[src/rtl/bm_block_quantizer.sv]
// Block-minifloat encoder: buffers N floats, derives a shared bias from the
// block's largest exponent, then streams out (1+e+m)-bit BM elements.
module bm_block_quantizer #(
  parameter int e  = 3,
  parameter int m  = 4,
  parameter int E  = 8,
  parameter int M  = 23,
  parameter int sb = 3,
  parameter int N  = 8
) (
  input  logic             clk,
  input  logic             reset,
  input  logic             in_valid,
  output logic             in_ready,
  input  logic [E+M:0]     in_data,
  output logic             out_valid,
  input  logic             out_ready,
  output logic [e+m:0]     out_data,
  output logic [sb-1:0]    out_bias,
  output logic             out_last,
  output logic             FLAG_exp_overflow
);

  localparam int IW = (N > 1) ? $clog2(N) : 1;
  localparam int XW = E + 2;
  localparam int FB = 2**(E-1) - 1;
  localparam int B  = 2**(e-1) - 1;
  localparam int XMAX = 2**e - 1;

  localparam logic signed [XW-1:0] FB_X   = XW'(FB);
  localparam logic signed [XW-1:0] B_X    = XW'(B);
  localparam logic signed [XW-1:0] TOP_X  = XW'(XMAX - B);
  localparam logic signed [XW-1:0] XMAX_X = XW'(XMAX);
  localparam logic signed [XW-1:0] ONE_X  = XW'(1);
  localparam logic signed [XW-1:0] SMAX_X = XW'(2**(sb-1) - 1);
  localparam logic signed [XW-1:0] SMIN_X = -XW'(2**(sb-1));

  typedef enum logic [1:0] {FILL, BIAS, DRAIN} state_t;

  state_t state, state_next;

  logic [E+M:0]          buf_mem [N];
  logic [IW-1:0]         wr_idx, rd_idx;
  logic [E-1:0]          emax;
  logic signed [sb-1:0]  s_bias;

  logic                  in_fire, out_fire, wr_last, rd_last;
  logic [E-1:0]          in_ef;

  assign in_ready  = (state == FILL);
  assign out_valid = (state == DRAIN);
  assign in_fire   = in_valid & in_ready;
  assign out_fire  = out_valid & out_ready;
  assign wr_last   = (wr_idx == IW'(N - 1));
  assign rd_last   = (rd_idx == IW'(N - 1));
  assign in_ef     = in_data[E+M-1:M];

  // Shared bias: puts the block's largest exponent in the top BM binade.
  logic signed [XW-1:0] s_raw;
  logic signed [sb-1:0] s_calc;
  always_comb begin
    s_raw  = $signed({2'b00, emax}) - FB_X - TOP_X;
    s_calc = '0;
    if (emax != '0) begin
      if (s_raw > SMAX_X)      s_calc = sb'(SMAX_X);
      else if (s_raw < SMIN_X) s_calc = sb'(SMIN_X);
      else                     s_calc = sb'(s_raw);
    end
  end

  always_comb begin
    state_next = state;
    case (state)
      FILL:    if (in_fire && wr_last)   state_next = BIAS;
      BIAS:                              state_next = DRAIN;
      DRAIN:   if (out_fire && rd_last)  state_next = FILL;
      default:                           state_next = FILL;
    endcase
  end

  always_ff @(posedge clk or negedge reset) begin
    if (!reset) begin
      state  <= FILL;
      wr_idx <= '0;
      rd_idx <= '0;
      emax   <= '0;
      s_bias <= '0;
    end else begin
      state <= state_next;
      if (in_fire) begin
        wr_idx <= wr_idx + IW'(1);
        if (in_ef != '0 && in_ef > emax) emax <= in_ef;
      end
      if (state == BIAS) s_bias <= s_calc;
      if (out_fire) begin
        if (rd_last) begin
          rd_idx <= '0;
          wr_idx <= '0;
          emax   <= '0;
        end else begin
          rd_idx <= rd_idx + IW'(1);
        end
      end
    end
  end

  always_ff @(posedge clk) begin
    if (in_fire) buf_mem[wr_idx] <= in_data;
  end

  // Element conversion from the buffered word and the registered bias.
  logic [E+M:0]          cur;
  logic                  cur_s;
  logic [E-1:0]          cur_ef;
  logic [m:0]            f_sum;
  logic [m-1:0]          f_rnd;
  logic signed [XW-1:0]  x_pre, x_rnd, s_ext;
  logic                  rd_unused;

  always_comb begin
    cur       = buf_mem[rd_idx];
    cur_s     = cur[E+M];
    cur_ef    = cur[E+M-1:M];
    rd_unused = ^cur[M-m-2:0];
    s_ext     = $signed({{(XW-sb){s_bias[sb-1]}}, s_bias});
    x_pre     = $signed({2'b00, cur_ef}) - FB_X - s_ext + B_X;
    f_sum     = {1'b0, cur[M-1 -: m]} + (m+1)'(cur[M-m-1]);
    x_rnd     = f_sum[m] ? x_pre + ONE_X : x_pre;
    f_rnd     = f_sum[m] ? '0 : f_sum[m-1:0];

    out_data          = '0;
    FLAG_exp_overflow = 1'b0;
    if (state == DRAIN && cur_ef != '0) begin
      if (&cur_ef || x_rnd > XMAX_X) begin
        out_data          = {cur_s, {(e+m){1'b1}}};
        FLAG_exp_overflow = 1'b1;
      end else if (x_rnd >= ONE_X) begin
        out_data = {cur_s, x_rnd[e-1:0], f_rnd};
      end
    end
  end

  assign out_bias = s_bias;
  assign out_last = (state == DRAIN) && rd_last;

endmodule

[config.mk]
export PLATFORM = asap7
export DESIGN_NAME = bm_block_quantizer
export DESIGN_NICKNAME = d
export VERILOG_FILES = /design/src/rtl/bm_block_quantizer.sv
export SDC_FILE = /design/constraint.sdc
export NUM_CORES = 1
export LEC_CHECK = 0
export ABC_AREA = 1
export BUFFER_PORTS_ARGS = -buffer_cell BUFx2_ASAP7_75t_R
export CORE_MARGIN = 1.2
export CORE_UTILIZATION = 62
export CORNER = BC
export CTS_CLUSTER_DIAMETER = 30
export DETAILED_ROUTE_END_ITERATION = 8
export PLACE_DENSITY = 0.83
export RECOVER_POWER = 100
export SETUP_SLACK_MARGIN = 15.0
export SKIP_CTS_REPAIR_TIMING = 1
export SLEW_MARGIN = 20
export SYNTH_ARGS = -nofsm -noshare
export SYNTH_HDL_FRONTEND = slang
export SYNTH_SLANG_ARGS = --single-unit
[constraint.sdc]
# times in ps, capacitances in fF
create_clock -name clk -period 600 [get_ports clk]
set_input_delay 30 -clock clk [delete_from_list [all_inputs] [get_ports clk]]
set_output_delay 30 -clock clk [all_outputs]
set_load 3 [all_outputs]
==> results of run 1 <==
synth_stat cells (2+ instances only):
cell type and count:
AO21x1 85, NAND2x1 126, XOR2x1 2, OR4x1 3, BUFx3 7, DFFHQNx1 112
FAx1 3, AND5x1 2, BUFx4f 5, BUFx6f 5, MAJx2 2, AO22x1 7
OR2x2 4, NOR2x1 145, AO221x1 6, OA21x2 97, AOI21x1 52, XNOR2x2 6
DFFASRHQNx1 19, NAND2x2 5, OAI21x1 50, AND4x1 2, AOI221x1 2, AND2x2 13
NOR2x2 9, NAND3x1 6, BUFx2 33, INVx1 108, OA22x2 2, XOR2x2 13
OAI22x1 2, AND3x1 15, INVx2 4
stage by stage:
| stage | cell area (um^2) | std cells |
|---|---|---|
| after floorplan | 118 | 981 |
| after global placement | 120 | 1070 |
| after detailed placement | 120 | 1070 |
| after CTS | 125 | 1099 |
| after global routing | 129 | 1148 |
| final | 129 | 1148 |
cell families (layout without fill, tap and decap cells):
group / Yosys count / in the layout / synth area share, %
adders and majority gates: 5 / 5 / 0.745
other: 1 / 19 / 0.0373
AOI/OAI and AO/OA: 306 / 306 / 27.6
DFF: 131 / 131 / 34.0
xor gates and xnor gates: 22 / 22 / 3.04
buffers and inverters: 165 / 232 / 8.31
and+or+nand+nor: 333 / 333 / 26.3
state kept, by name (all words and copies together), names as in the netlist:
name / cells
buf_mem: 112
emax: 8
out_bias: 3
rd_idx: 3
wr_idx: 3
state: 2
cell type report:
type                            instances  area share (%)
Clock buffer                           24            3.78
Tie cell                               19           0.642
Timing Repair Buffer                   90            5.91
Inverter                              113            3.90
Tap cell                              100            2.25
Clock inverter                          5           0.338
Multi-Input combinational cell        666            52.4
Sequential cell                       131            30.8
worst paths after layout:
| kind | from | endpoint | slack, ps | cells after the start |
|---|---|---|---|---|
| worst max-delay path | rd_idx[0] | out_data[1] | 30 | 24 |
| worst min-delay path | in_data[21] | buf_mem[7][21] | 1 | 3 |
| worst max register to register | rd_idx[0] | emax[0] | 305 | 7 |
| worst min register to register | buf_mem[0][20] | buf_mem[0][20] | 45 | 2 |
| max in group asynchronous | reset | rd_idx[0] | 570 | 4 |
| min in group asynchronous | reset | emax[6] | 10 | 4 |
metal layers:
layer  up-vias  global-route usage, %  wire (um)
M7           -                      0          0
M6           0                      0          0
M5           0                   2.17         38
M4          46                   2.20        203
M3         416                   20.1       1090
M2        4442                   23.9        836
M1        3235                      -          -
cells in the final DEF, fill, tap and decap left out, types with 4 or more instances in the layout:
cell,count
BUFx6f,5
DFFHQNx1,112
OA21x2,97
BUFx10,17
NAND2x1,124
OR2x2,4
DFFASRHQNx1,19
AND2x2,13
AO21x1,85
BUFx2,51
AO22x1,7
OAI21x1,50
INVx2,4
XOR2x2,13
NAND2x2,7
TIEHIx1,19
NOR2x2,9
BUFx3,29
BUFx4f,5
AND3x1,15
NOR2x1,145
XNOR2x2,6
AO221x1,6
BUFx4,4
AOI21x1,52
NAND3x1,6
INVx1,108
tightest hold or removal path, stage by stage:
cell and delay, ps:
BUFx2 10, BUFx2 18, AO21x1 17
==> results.py, run 1 <==
metrics = {
    "critical_path": {
        "worst_ep_arrival_time_ps": 540,
        "critPathRequiredTime_ps": 570,
        "buffer_and_inverter_count_on_the_worst_path": 6,
        "worst_path_max_delay_cell": "DFFASRHQNx1",
        "path_class": "reg2out",
        "crit_chain": "BUFx4 > BUFx6f > NOR2x2 > INVx1 > AOI21x1 > OAI21x1 > NAND2x1 > NOR2x1 > NOR2x1 > XOR2x2 > OR4x1 > FAx1 > BUFx3 > FAx1 > INVx1 > NAND3x1 > NOR2x1 > NAND3x1 > NOR2x1 > NAND2x1 > AOI21x1 > NAND2x2 > AOI21x1 > BUFx3",
        "stage_delay_of_the_slowest_cell_on_the_critical_path_ps": 56,
        "timing.critical_path.fanout_max": 7,
        "critical-path-top-delay-family": "simple AND/OR/NAND/NOR gates",
        "critical_path.startpoint_type": "register",
        "worst_path_most_repeated_cell": "NOR2x1",
        "worst_setup_path_end_kind": "output port",
    },
    "sta": {
        "relSlewSlack_pct": 26.6,
        "fin_worst_hold_slack_ps": 1.28,
        "rsz0062_at_grt": "false",
        "setup_tns_final_ps": 0,
        "report.final.slew_viol_count": 0,
        "tightestPinTransition_ps": 235,
        "final_min_period_over_clock_period_pct": 95.1,
        "number_of_setup_violations_in_the_final_report": 0,
        "layout_setup_ws_ps": 29.6,
        "fin_worst_skew_ps": 4.26,
        "hold_viol_final": 0,
        "finalCriticalPeriod_ps": 570,
        "achievable-frequency_mhz": 1750,
    },
    "clocking": {
        "clk-insertion-delay-late_ps": 62,
        "h-tree-depth": 4,
        "clock_tree_from_tritoncts": "done",
        "cts-buffers-inserted": 17,
        "cts.path.max_buffers": 2,
        "cts.reportedPaths.clkPinSlew_ps": 12,
        "tritoncts_sink_count": 131,
        "cts.root.buffer_cell": "BUFx4",
    },
    "yosys": {
        "syn-instance-count": 963,
        "yosys.area.top_type_share_pct": 27.8,
        "sequential_share_of_the_synthesized_area_pct": 34.0,
        "synthesis.area_per_instance_um2": 0.122,
        "synth.ff_latch_count": 131,
        "async_flop_share_pct": 14.5,
        "synth.cell_area_um2": 117,
        "synthDominantAreaCellType": "DFFHQNx1",
        "netlist_top_cells_area": "DFFHQNx1 28%, NOR2x1 11%, NAND2x1 9.4%",
        "post_synth_num_cell_types": 44,
        "dominantRegCellSynth": "DFFHQNx1",
        "synthesis.yosys.warnings": 1,
    },
    "detailed_routing": {
        "viasPerCell": 7.09,
        "post-route-drc-count": 0,
        "initialDrtViolationCount": 127,
        "wl_per_cell_um": 1.89,
        "vias": 8139,
        "route.antenna.remaining_nets": 0,
        "drt-total-wl_mm": 2.17,
        "detailedRoute.firstPassIterationCount": 4,
    },
    "placement": {
        "dp_slack_ps": 21.7,
        "io_buffers": 32,
        "hpwl_mm": 1.43,
        "gp_routability_congestion": 0.565,
    },
    "floorplan": {
        "design.portCount": 51,
        "initial_utilization_pct": 63.4,
        "rows": 50,
        "placeableCoreArea_um2": 185,
        "die_x_um": 16.2,
        "die-area_um2": 261,
        "die-height_um": 16.2,
    },
    "global_route": {
        "gr-total-overflow": 0,
        "grt_max_degree": 42,
        "grt_first_pass_wirelength_mm": 3.42,
        "grt_pass1_vias": 7238,
        "track_usage_pct": 9.97,
    },
    "final_layout": {
        "finalNetCount": 1077,
        "num-fill-cells": 1020,
        "final_antenna_diode_count": 0,
        "post_route_cells_drive_above_1_share_pct": 26.6,
        "flow.area_growth_from_synthesis_pct": 10.3,
        "area_of_the_multi_input_gates_um2": 67.8,
        "seq_area_um2": 39.9,
        "utilization_pct": 69.9,
    },
    "min_path": {
        "timing.hold.worst.class": "in2reg",
    },
    "run_status": {
        "outcome": "finished, final reports clean",
    },
    "flow_run": {
        "cap_viol_max_count": 0,
    },
}
Power of run 1 is left out: the tool's default activity adds up to more than one toggle a clock period on the data nets, which glitch-free logic cannot reach.
==> inputs of run 2 (changes only) <==
- HOLD_SLACK_MARGIN: default -> 2.0
==> run 2 against run 1 <==
Clock skew is essentially flat. Global-route usage did not move. Core utilization rose by 0.16 points. Die area unchanged. Design area increased by 0.23%. Largest cell class unchanged. Highest routed layer unchanged.
==> results.py, run 2 (synthesis results as in run 1) <==
metrics = {
    "clocking": {
        "clock_tree_from_tritoncts": "done",
        "cts.path.max_buffers": 2,
        "cts.root.buffer_cell": "BUFx4",
        "tritoncts_sink_count": 131,
        "h-tree-depth": 4,
        "cts.reportedPaths.clkPinSlew_ps": 11,
        "clk-insertion-delay-late_ps": 62,
        "cts-buffers-inserted": 17,
    },
    "sta": {
        "number_of_setup_violations_in_the_final_report": 0,
        "final_min_period_over_clock_period_pct": 95.5,
        "report.final.slew_viol_count": 0,
        "tightestPinTransition_ps": 234,
        "relSlewSlack_pct": 26.9,
        "hold_viol_final": 0,
        "fin_worst_hold_slack_ps": 5.08,
        "finalCriticalPeriod_ps": 573,
        "rsz0062_at_grt": "false",
        "fin_worst_skew_ps": 4.28,
        "achievable-frequency_mhz": 1750,
    },
    "final_layout": {
        "post_route_cells_drive_above_1_share_pct": 26.9,
        "top_regs": "buf_mem x112, emax x8",
        "max_reg_flops": 112,
        "utilization_pct": 70.1,
        "layout.cells.most_common_list": "145 x NOR2x1, 124 x NAND2x1, 112 x DFFHQNx1, 108 x INVx1, 97 x OA21x2",
        "final_cell_count_no_fill": 1152,
        "finalNetCount": 1081,
        "seq_area_um2": 39.9,
        "num-fill-cells": 1017,
        "registers.top_by_ff_count": "buf_mem",
        "final_antenna_diode_count": 0,
        "flow.area_growth_from_synthesis_pct": 10.6,
        "area_of_the_multi_input_gates_um2": 67.8,
        "final_common_cell": "NOR2x1",
    },
    "floorplan": {
        "rows": 50,
        "die-area_um2": 261,
        "die_x_um": 16.2,
        "placeableCoreArea_um2": 185,
        "die-height_um": 16.2,
        "initial_utilization_pct": 63.4,
        "design.portCount": 51,
    },
    "detailed_routing": {
        "viasPerCell": 7.02,
        "wl_per_cell_um": 1.88,
        "post-route-drc-count": 0,
        "vias": 8090,
        "route.antenna.remaining_nets": 0,
        "drt-total-wl_mm": 2.17,
        "initialDrtViolationCount": 122,
        "detailedRoute.firstPassIterationCount": 3,
    },
    "min_path": {
        "timing.hold.worst.class": "in2reg",
        "hold-path-cell-count": 3,
    },
    "placement": {
        "hpwl_mm": 1.43,
        "gp_routability_congestion": 0.565,
        "io_buffers": 32,
        "place.detailed.instances": 1070,
    },
    "critical_path": {
        "critPathRequiredTime_ps": 570,
        "worst_ep_arrival_time_ps": 543,
        "worst_setup_path_end_kind": "output port",
        "worst-r2r-cell-count": 7,
        "timing.critical_path.fanout_max": 41,
        "path_class": "reg2out",
        "critical_path.startpoint_type": "register",
    },
    "global_route": {
        "grt_pass1_vias": 7238,
        "grt_max_degree": 42,
        "track_usage_pct": 9.97,
        "grt_first_pass_wirelength_mm": 3.42,
        "gr-total-overflow": 0,
    },
    "flow_run": {
        "cap_viol_max_count": 0,
    },
    "run_status": {
        "outcome": "finished, final reports clean",
    },
}
run 2: worst paths after layout:
kind | startpoint | endpoint | slack [ps]
max reg2reg | rd_idx[0] | emax[0] | 301
min | out_ready | rd_idx[0] | 5
min in group asynchronous | reset | emax[6] | 10
max in group asynchronous | reset | rd_idx[0] | 570
max | rd_idx[0] | out_data[1] | 27
min reg2reg | buf_mem[4][21] | buf_mem[4][21] | 45
run 2: area by class of cell:
class	count	share of cell area, %
Inverter	113	3.89
Sequential cell	131	30.7
Clock inverter	5	0.337
Clock buffer	24	3.77
Tie cell	19	0.640
Tap cell	100	2.25
Timing Repair Buffer	94	6.12
Multi-Input combinational cell	666	52.3
run 2: metal layers:
metal	routed length [um]	vias to the layer above	global-route usage, %	part of all wire, %
M7	0	-	0	0
M6	0	0	0	0
M5	36	0	2.17	1.7
M4	204	40	2.20	9.4
M3	1090	416	20.1	50
M2	838	4391	23.9	39
M1	-	3243	-	-
run 2: per-stage QoR:
stage          setup TNS [ps]  instance area [um^2]  setup WS (ps)
2_1_floorplan               0                   118           92.2
3_3_place_gp                0                   120           29.0
3_5_place_dp                0                   120           21.7
4_1_cts                  -365                   125          -43.6
5_1_grt                     0                   130           7.42
6_report                    0                   130           27.1
run 2: worst max-delay path: stages, from the launching register on:
cell	delay, ps
DFFASRHQNx1	56
BUFx4	32
BUFx10	22
NOR2x1	17
OAI21x1	10
AOI21x1	17
INVx1	14
NAND2x2	17
NAND2x1	11
AOI21x1	15
NOR2x1	18
FAx1	18
BUFx3	20
FAx1	42
INVx1	17
NAND3x1	16
NOR2x1	11
NAND3x1	17
NOR2x1	11
NAND2x1	15
AOI21x1	14
NAND2x2	23
AOI21x1	10
BUFx3	17
Power of run 2 is left out for the same reason.
==> inputs of run 3 (changes only) <==
- CORE_MARGIN: 1.2 -> 1.5
==> run 3 against run 2 <==
Sequential cell count stayed put. Critical path type unchanged. Largest cell class unchanged. Register-to-register slack better by 15 ps. Routed wire length is 1.9% lower. Hold slack worse by 1.9 ps. Count of clock-buffer cells in the layout is 2 higher. Die area is 7.6% higher. Fmax is 0.52% higher. Critical path depth is 1 higher. First-iteration DRC count is 1.6% higher. Global-route usage is 0.76 points lower. Core utilization is 0.50 points lower.
==> results.py, run 3 (synthesis results as in run 1) <==
metrics = {
    "final_layout": {
        "final_cell_count_no_fill": 1139,
        "final_common_cell": "NOR2x1",
        "top_regs": "buf_mem x112, emax x8",
        "post_route_cells_drive_above_1_share_pct": 25.8,
        "utilization_pct": 69.6,
        "layout.cells.most_common_list": "145 x NOR2x1, 126 x NAND2x1, 112 x DFFHQNx1, 108 x INVx1, 97 x OA21x2",
        "max_reg_flops": 112,
        "finalNetCount": 1065,
        "flow.area_growth_from_synthesis_pct": 9.76,
        "num-fill-cells": 986,
        "final_antenna_diode_count": 0,
        "registers.top_by_ff_count": "buf_mem",
    },
    "clocking": {
        "h-tree-depth": 4,
        "cts.root.buffer_cell": "BUFx4",
        "cts.reportedPaths.clkPinSlew_ps": 11,
        "clock_tree_from_tritoncts": "done",
        "clk-insertion-delay-late_ps": 63,
        "tritoncts_sink_count": 131,
        "cts-buffers-inserted": 17,
        "cts.path.max_buffers": 2,
    },
    "detailed_routing": {
        "post-route-drc-count": 0,
        "initialDrtViolationCount": 124,
        "m2_length_um": 827,
        "length_of_routed_m3_wiring_mm": 1.07,
        "vias": 7962,
        "drt-total-wl_mm": 2.13,
        "routed-wl-m4_um": 184,
        "viasPerCell": 6.99,
        "detailedRoute.firstPassIterationCount": 4,
        "wl_per_cell_um": 1.87,
        "route.antenna.remaining_nets": 0,
    },
    "placement": {
        "hpwl_mm": 1.43,
        "gp_routability_congestion": 0.549,
        "io_buffers": 32,
        "place.detailed.instances": 1068,
    },
    "min_path": {
        "hold_path_startpoint": "in_data[30]",
        "timing.hold.worst.class": "in2reg",
    },
    "sta": {
        "number_of_setup_violations_in_the_final_report": 0,
        "tightestPinTransition_ps": 209,
        "fin_worst_hold_slack_ps": 3.18,
        "setup_tns_final_ps": 0,
        "hold_viol_final": 0,
        "rsz0062_at_grt": "false",
        "relSlewSlack_pct": 34.6,
        "finalCriticalPeriod_ps": 570,
        "report.final.slew_viol_count": 0,
        "final_min_period_over_clock_period_pct": 95.0,
        "fin_worst_skew_ps": 4.47,
        "achievable-frequency_mhz": 1750,
    },
    "critical_path": {
        "worst_setup_path_end_kind": "output port",
        "crit_chain": "BUFx12 > NOR2x1 > INVx1 > AOI21x1 > OAI21x1 > NAND2x1 > NOR2x1 > NOR2x1 > XOR2x2 > OR4x1 > FAx1 > BUFx2 > FAx1 > INVx1 > NAND3x1 > NOR2x1 > NAND3x1 > NAND2x1 > NAND2x1 > NAND2x1 > OAI21x1 > BUFx6f > AOI21x1 > BUFx2",
        "critical-path-top-delay-family": "simple AND/OR/NAND/NOR gates",
        "worst_path_max_delay_cell": "DFFASRHQNx1",
        "critical_path_launch_point": "rd_idx[0]",
        "worst_ep_arrival_time_ps": 540,
        "timing.critical_path.fanout_max": 31,
        "critPathRequiredTime_ps": 570,
        "regToRegStartpoint": "emax[0]",
        "path_class": "reg2out",
        "buffer_and_inverter_count_on_the_worst_path": 6,
        "critical_path.startpoint_type": "register",
        "stage_delay_of_the_slowest_cell_on_the_critical_path_ps": 45,
    },
    "global_route": {
        "gr-total-overflow": 0,
        "track_usage_pct": 9.21,
        "grt_pass1_vias": 7198,
        "grt_max_degree": 62,
        "grt_first_pass_wirelength_mm": 3.42,
    },
    "floorplan": {
        "die-height_um": 16.8,
        "placeableCoreArea_um2": 185,
        "initial_utilization_pct": 63.4,
        "die-area_um2": 281,
        "die_x_um": 16.8,
        "design.portCount": 51,
        "rows": 50,
    },
    "flow_run": {
        "cap_viol_max_count": 0,
    },
    "run_status": {
        "outcome": "finished, final reports clean",
    },
}
==> run 3: stage by stage <==
step | instance area, um^2 | setup slack, ps
after floorplan | 118 | 92.2
after global placement | 119 | 27.3
after detailed placement | 119 | 18.8
after CTS | 126 | -46.4
after global routing | 129 | 6.91
final | 129 | 30.1
==> run 3: path summary, 6_finish.rpt <==
check | to | cells after the start | slack [ps]
min | buf_mem[0][30] | 3 | 3
max in group asynchronous | rd_idx[1] | 4 | 572
max | out_data[1] | 24 | 30
max reg2reg | out_bias[0] | 16 | 316
min reg2reg | buf_mem[4][28] | 2 | 45
min in group asynchronous | emax[6] | 4 | 7
==> run 3: tightest hold or removal path, cell delays in order <==
cell and delay (ps):
BUFx2 10, BUFx2 18, OA21x2 18
==> run 3: cell type report <==
| cell class | instances | area [um^2] | area share [%] |
|---|---|---|---|
| Sequential cell | 131 | 39.9 | 30.9 |
| Clock inverter | 6 | 0.583 | 0.453 |
| Tap cell | 100 | 2.92 | 2.26 |
| Timing Repair Buffer | 78 | 6.33 | 4.91 |
| Multi-Input combinational cell | 666 | 67.7 | 52.6 |
| Inverter | 113 | 5.07 | 3.94 |
| Tie cell | 19 | 0.831 | 0.645 |
| Clock buffer | 26 | 5.53 | 4.29 |
==> run 3: routing by layer <==
layer | up-vias | global-route usage [%] | share of wire, %
M7 | - | 0 | 0
M6 | 0 | 0 | 0
M5 | 0 | 2.12 | 1.9
M4 | 42 | 1.95 | 8.7
M3 | 371 | 19.1 | 50
M2 | 4341 | 21.4 | 39
M1 | 3208 | - | -
Power of run 3 is left out for the same reason.
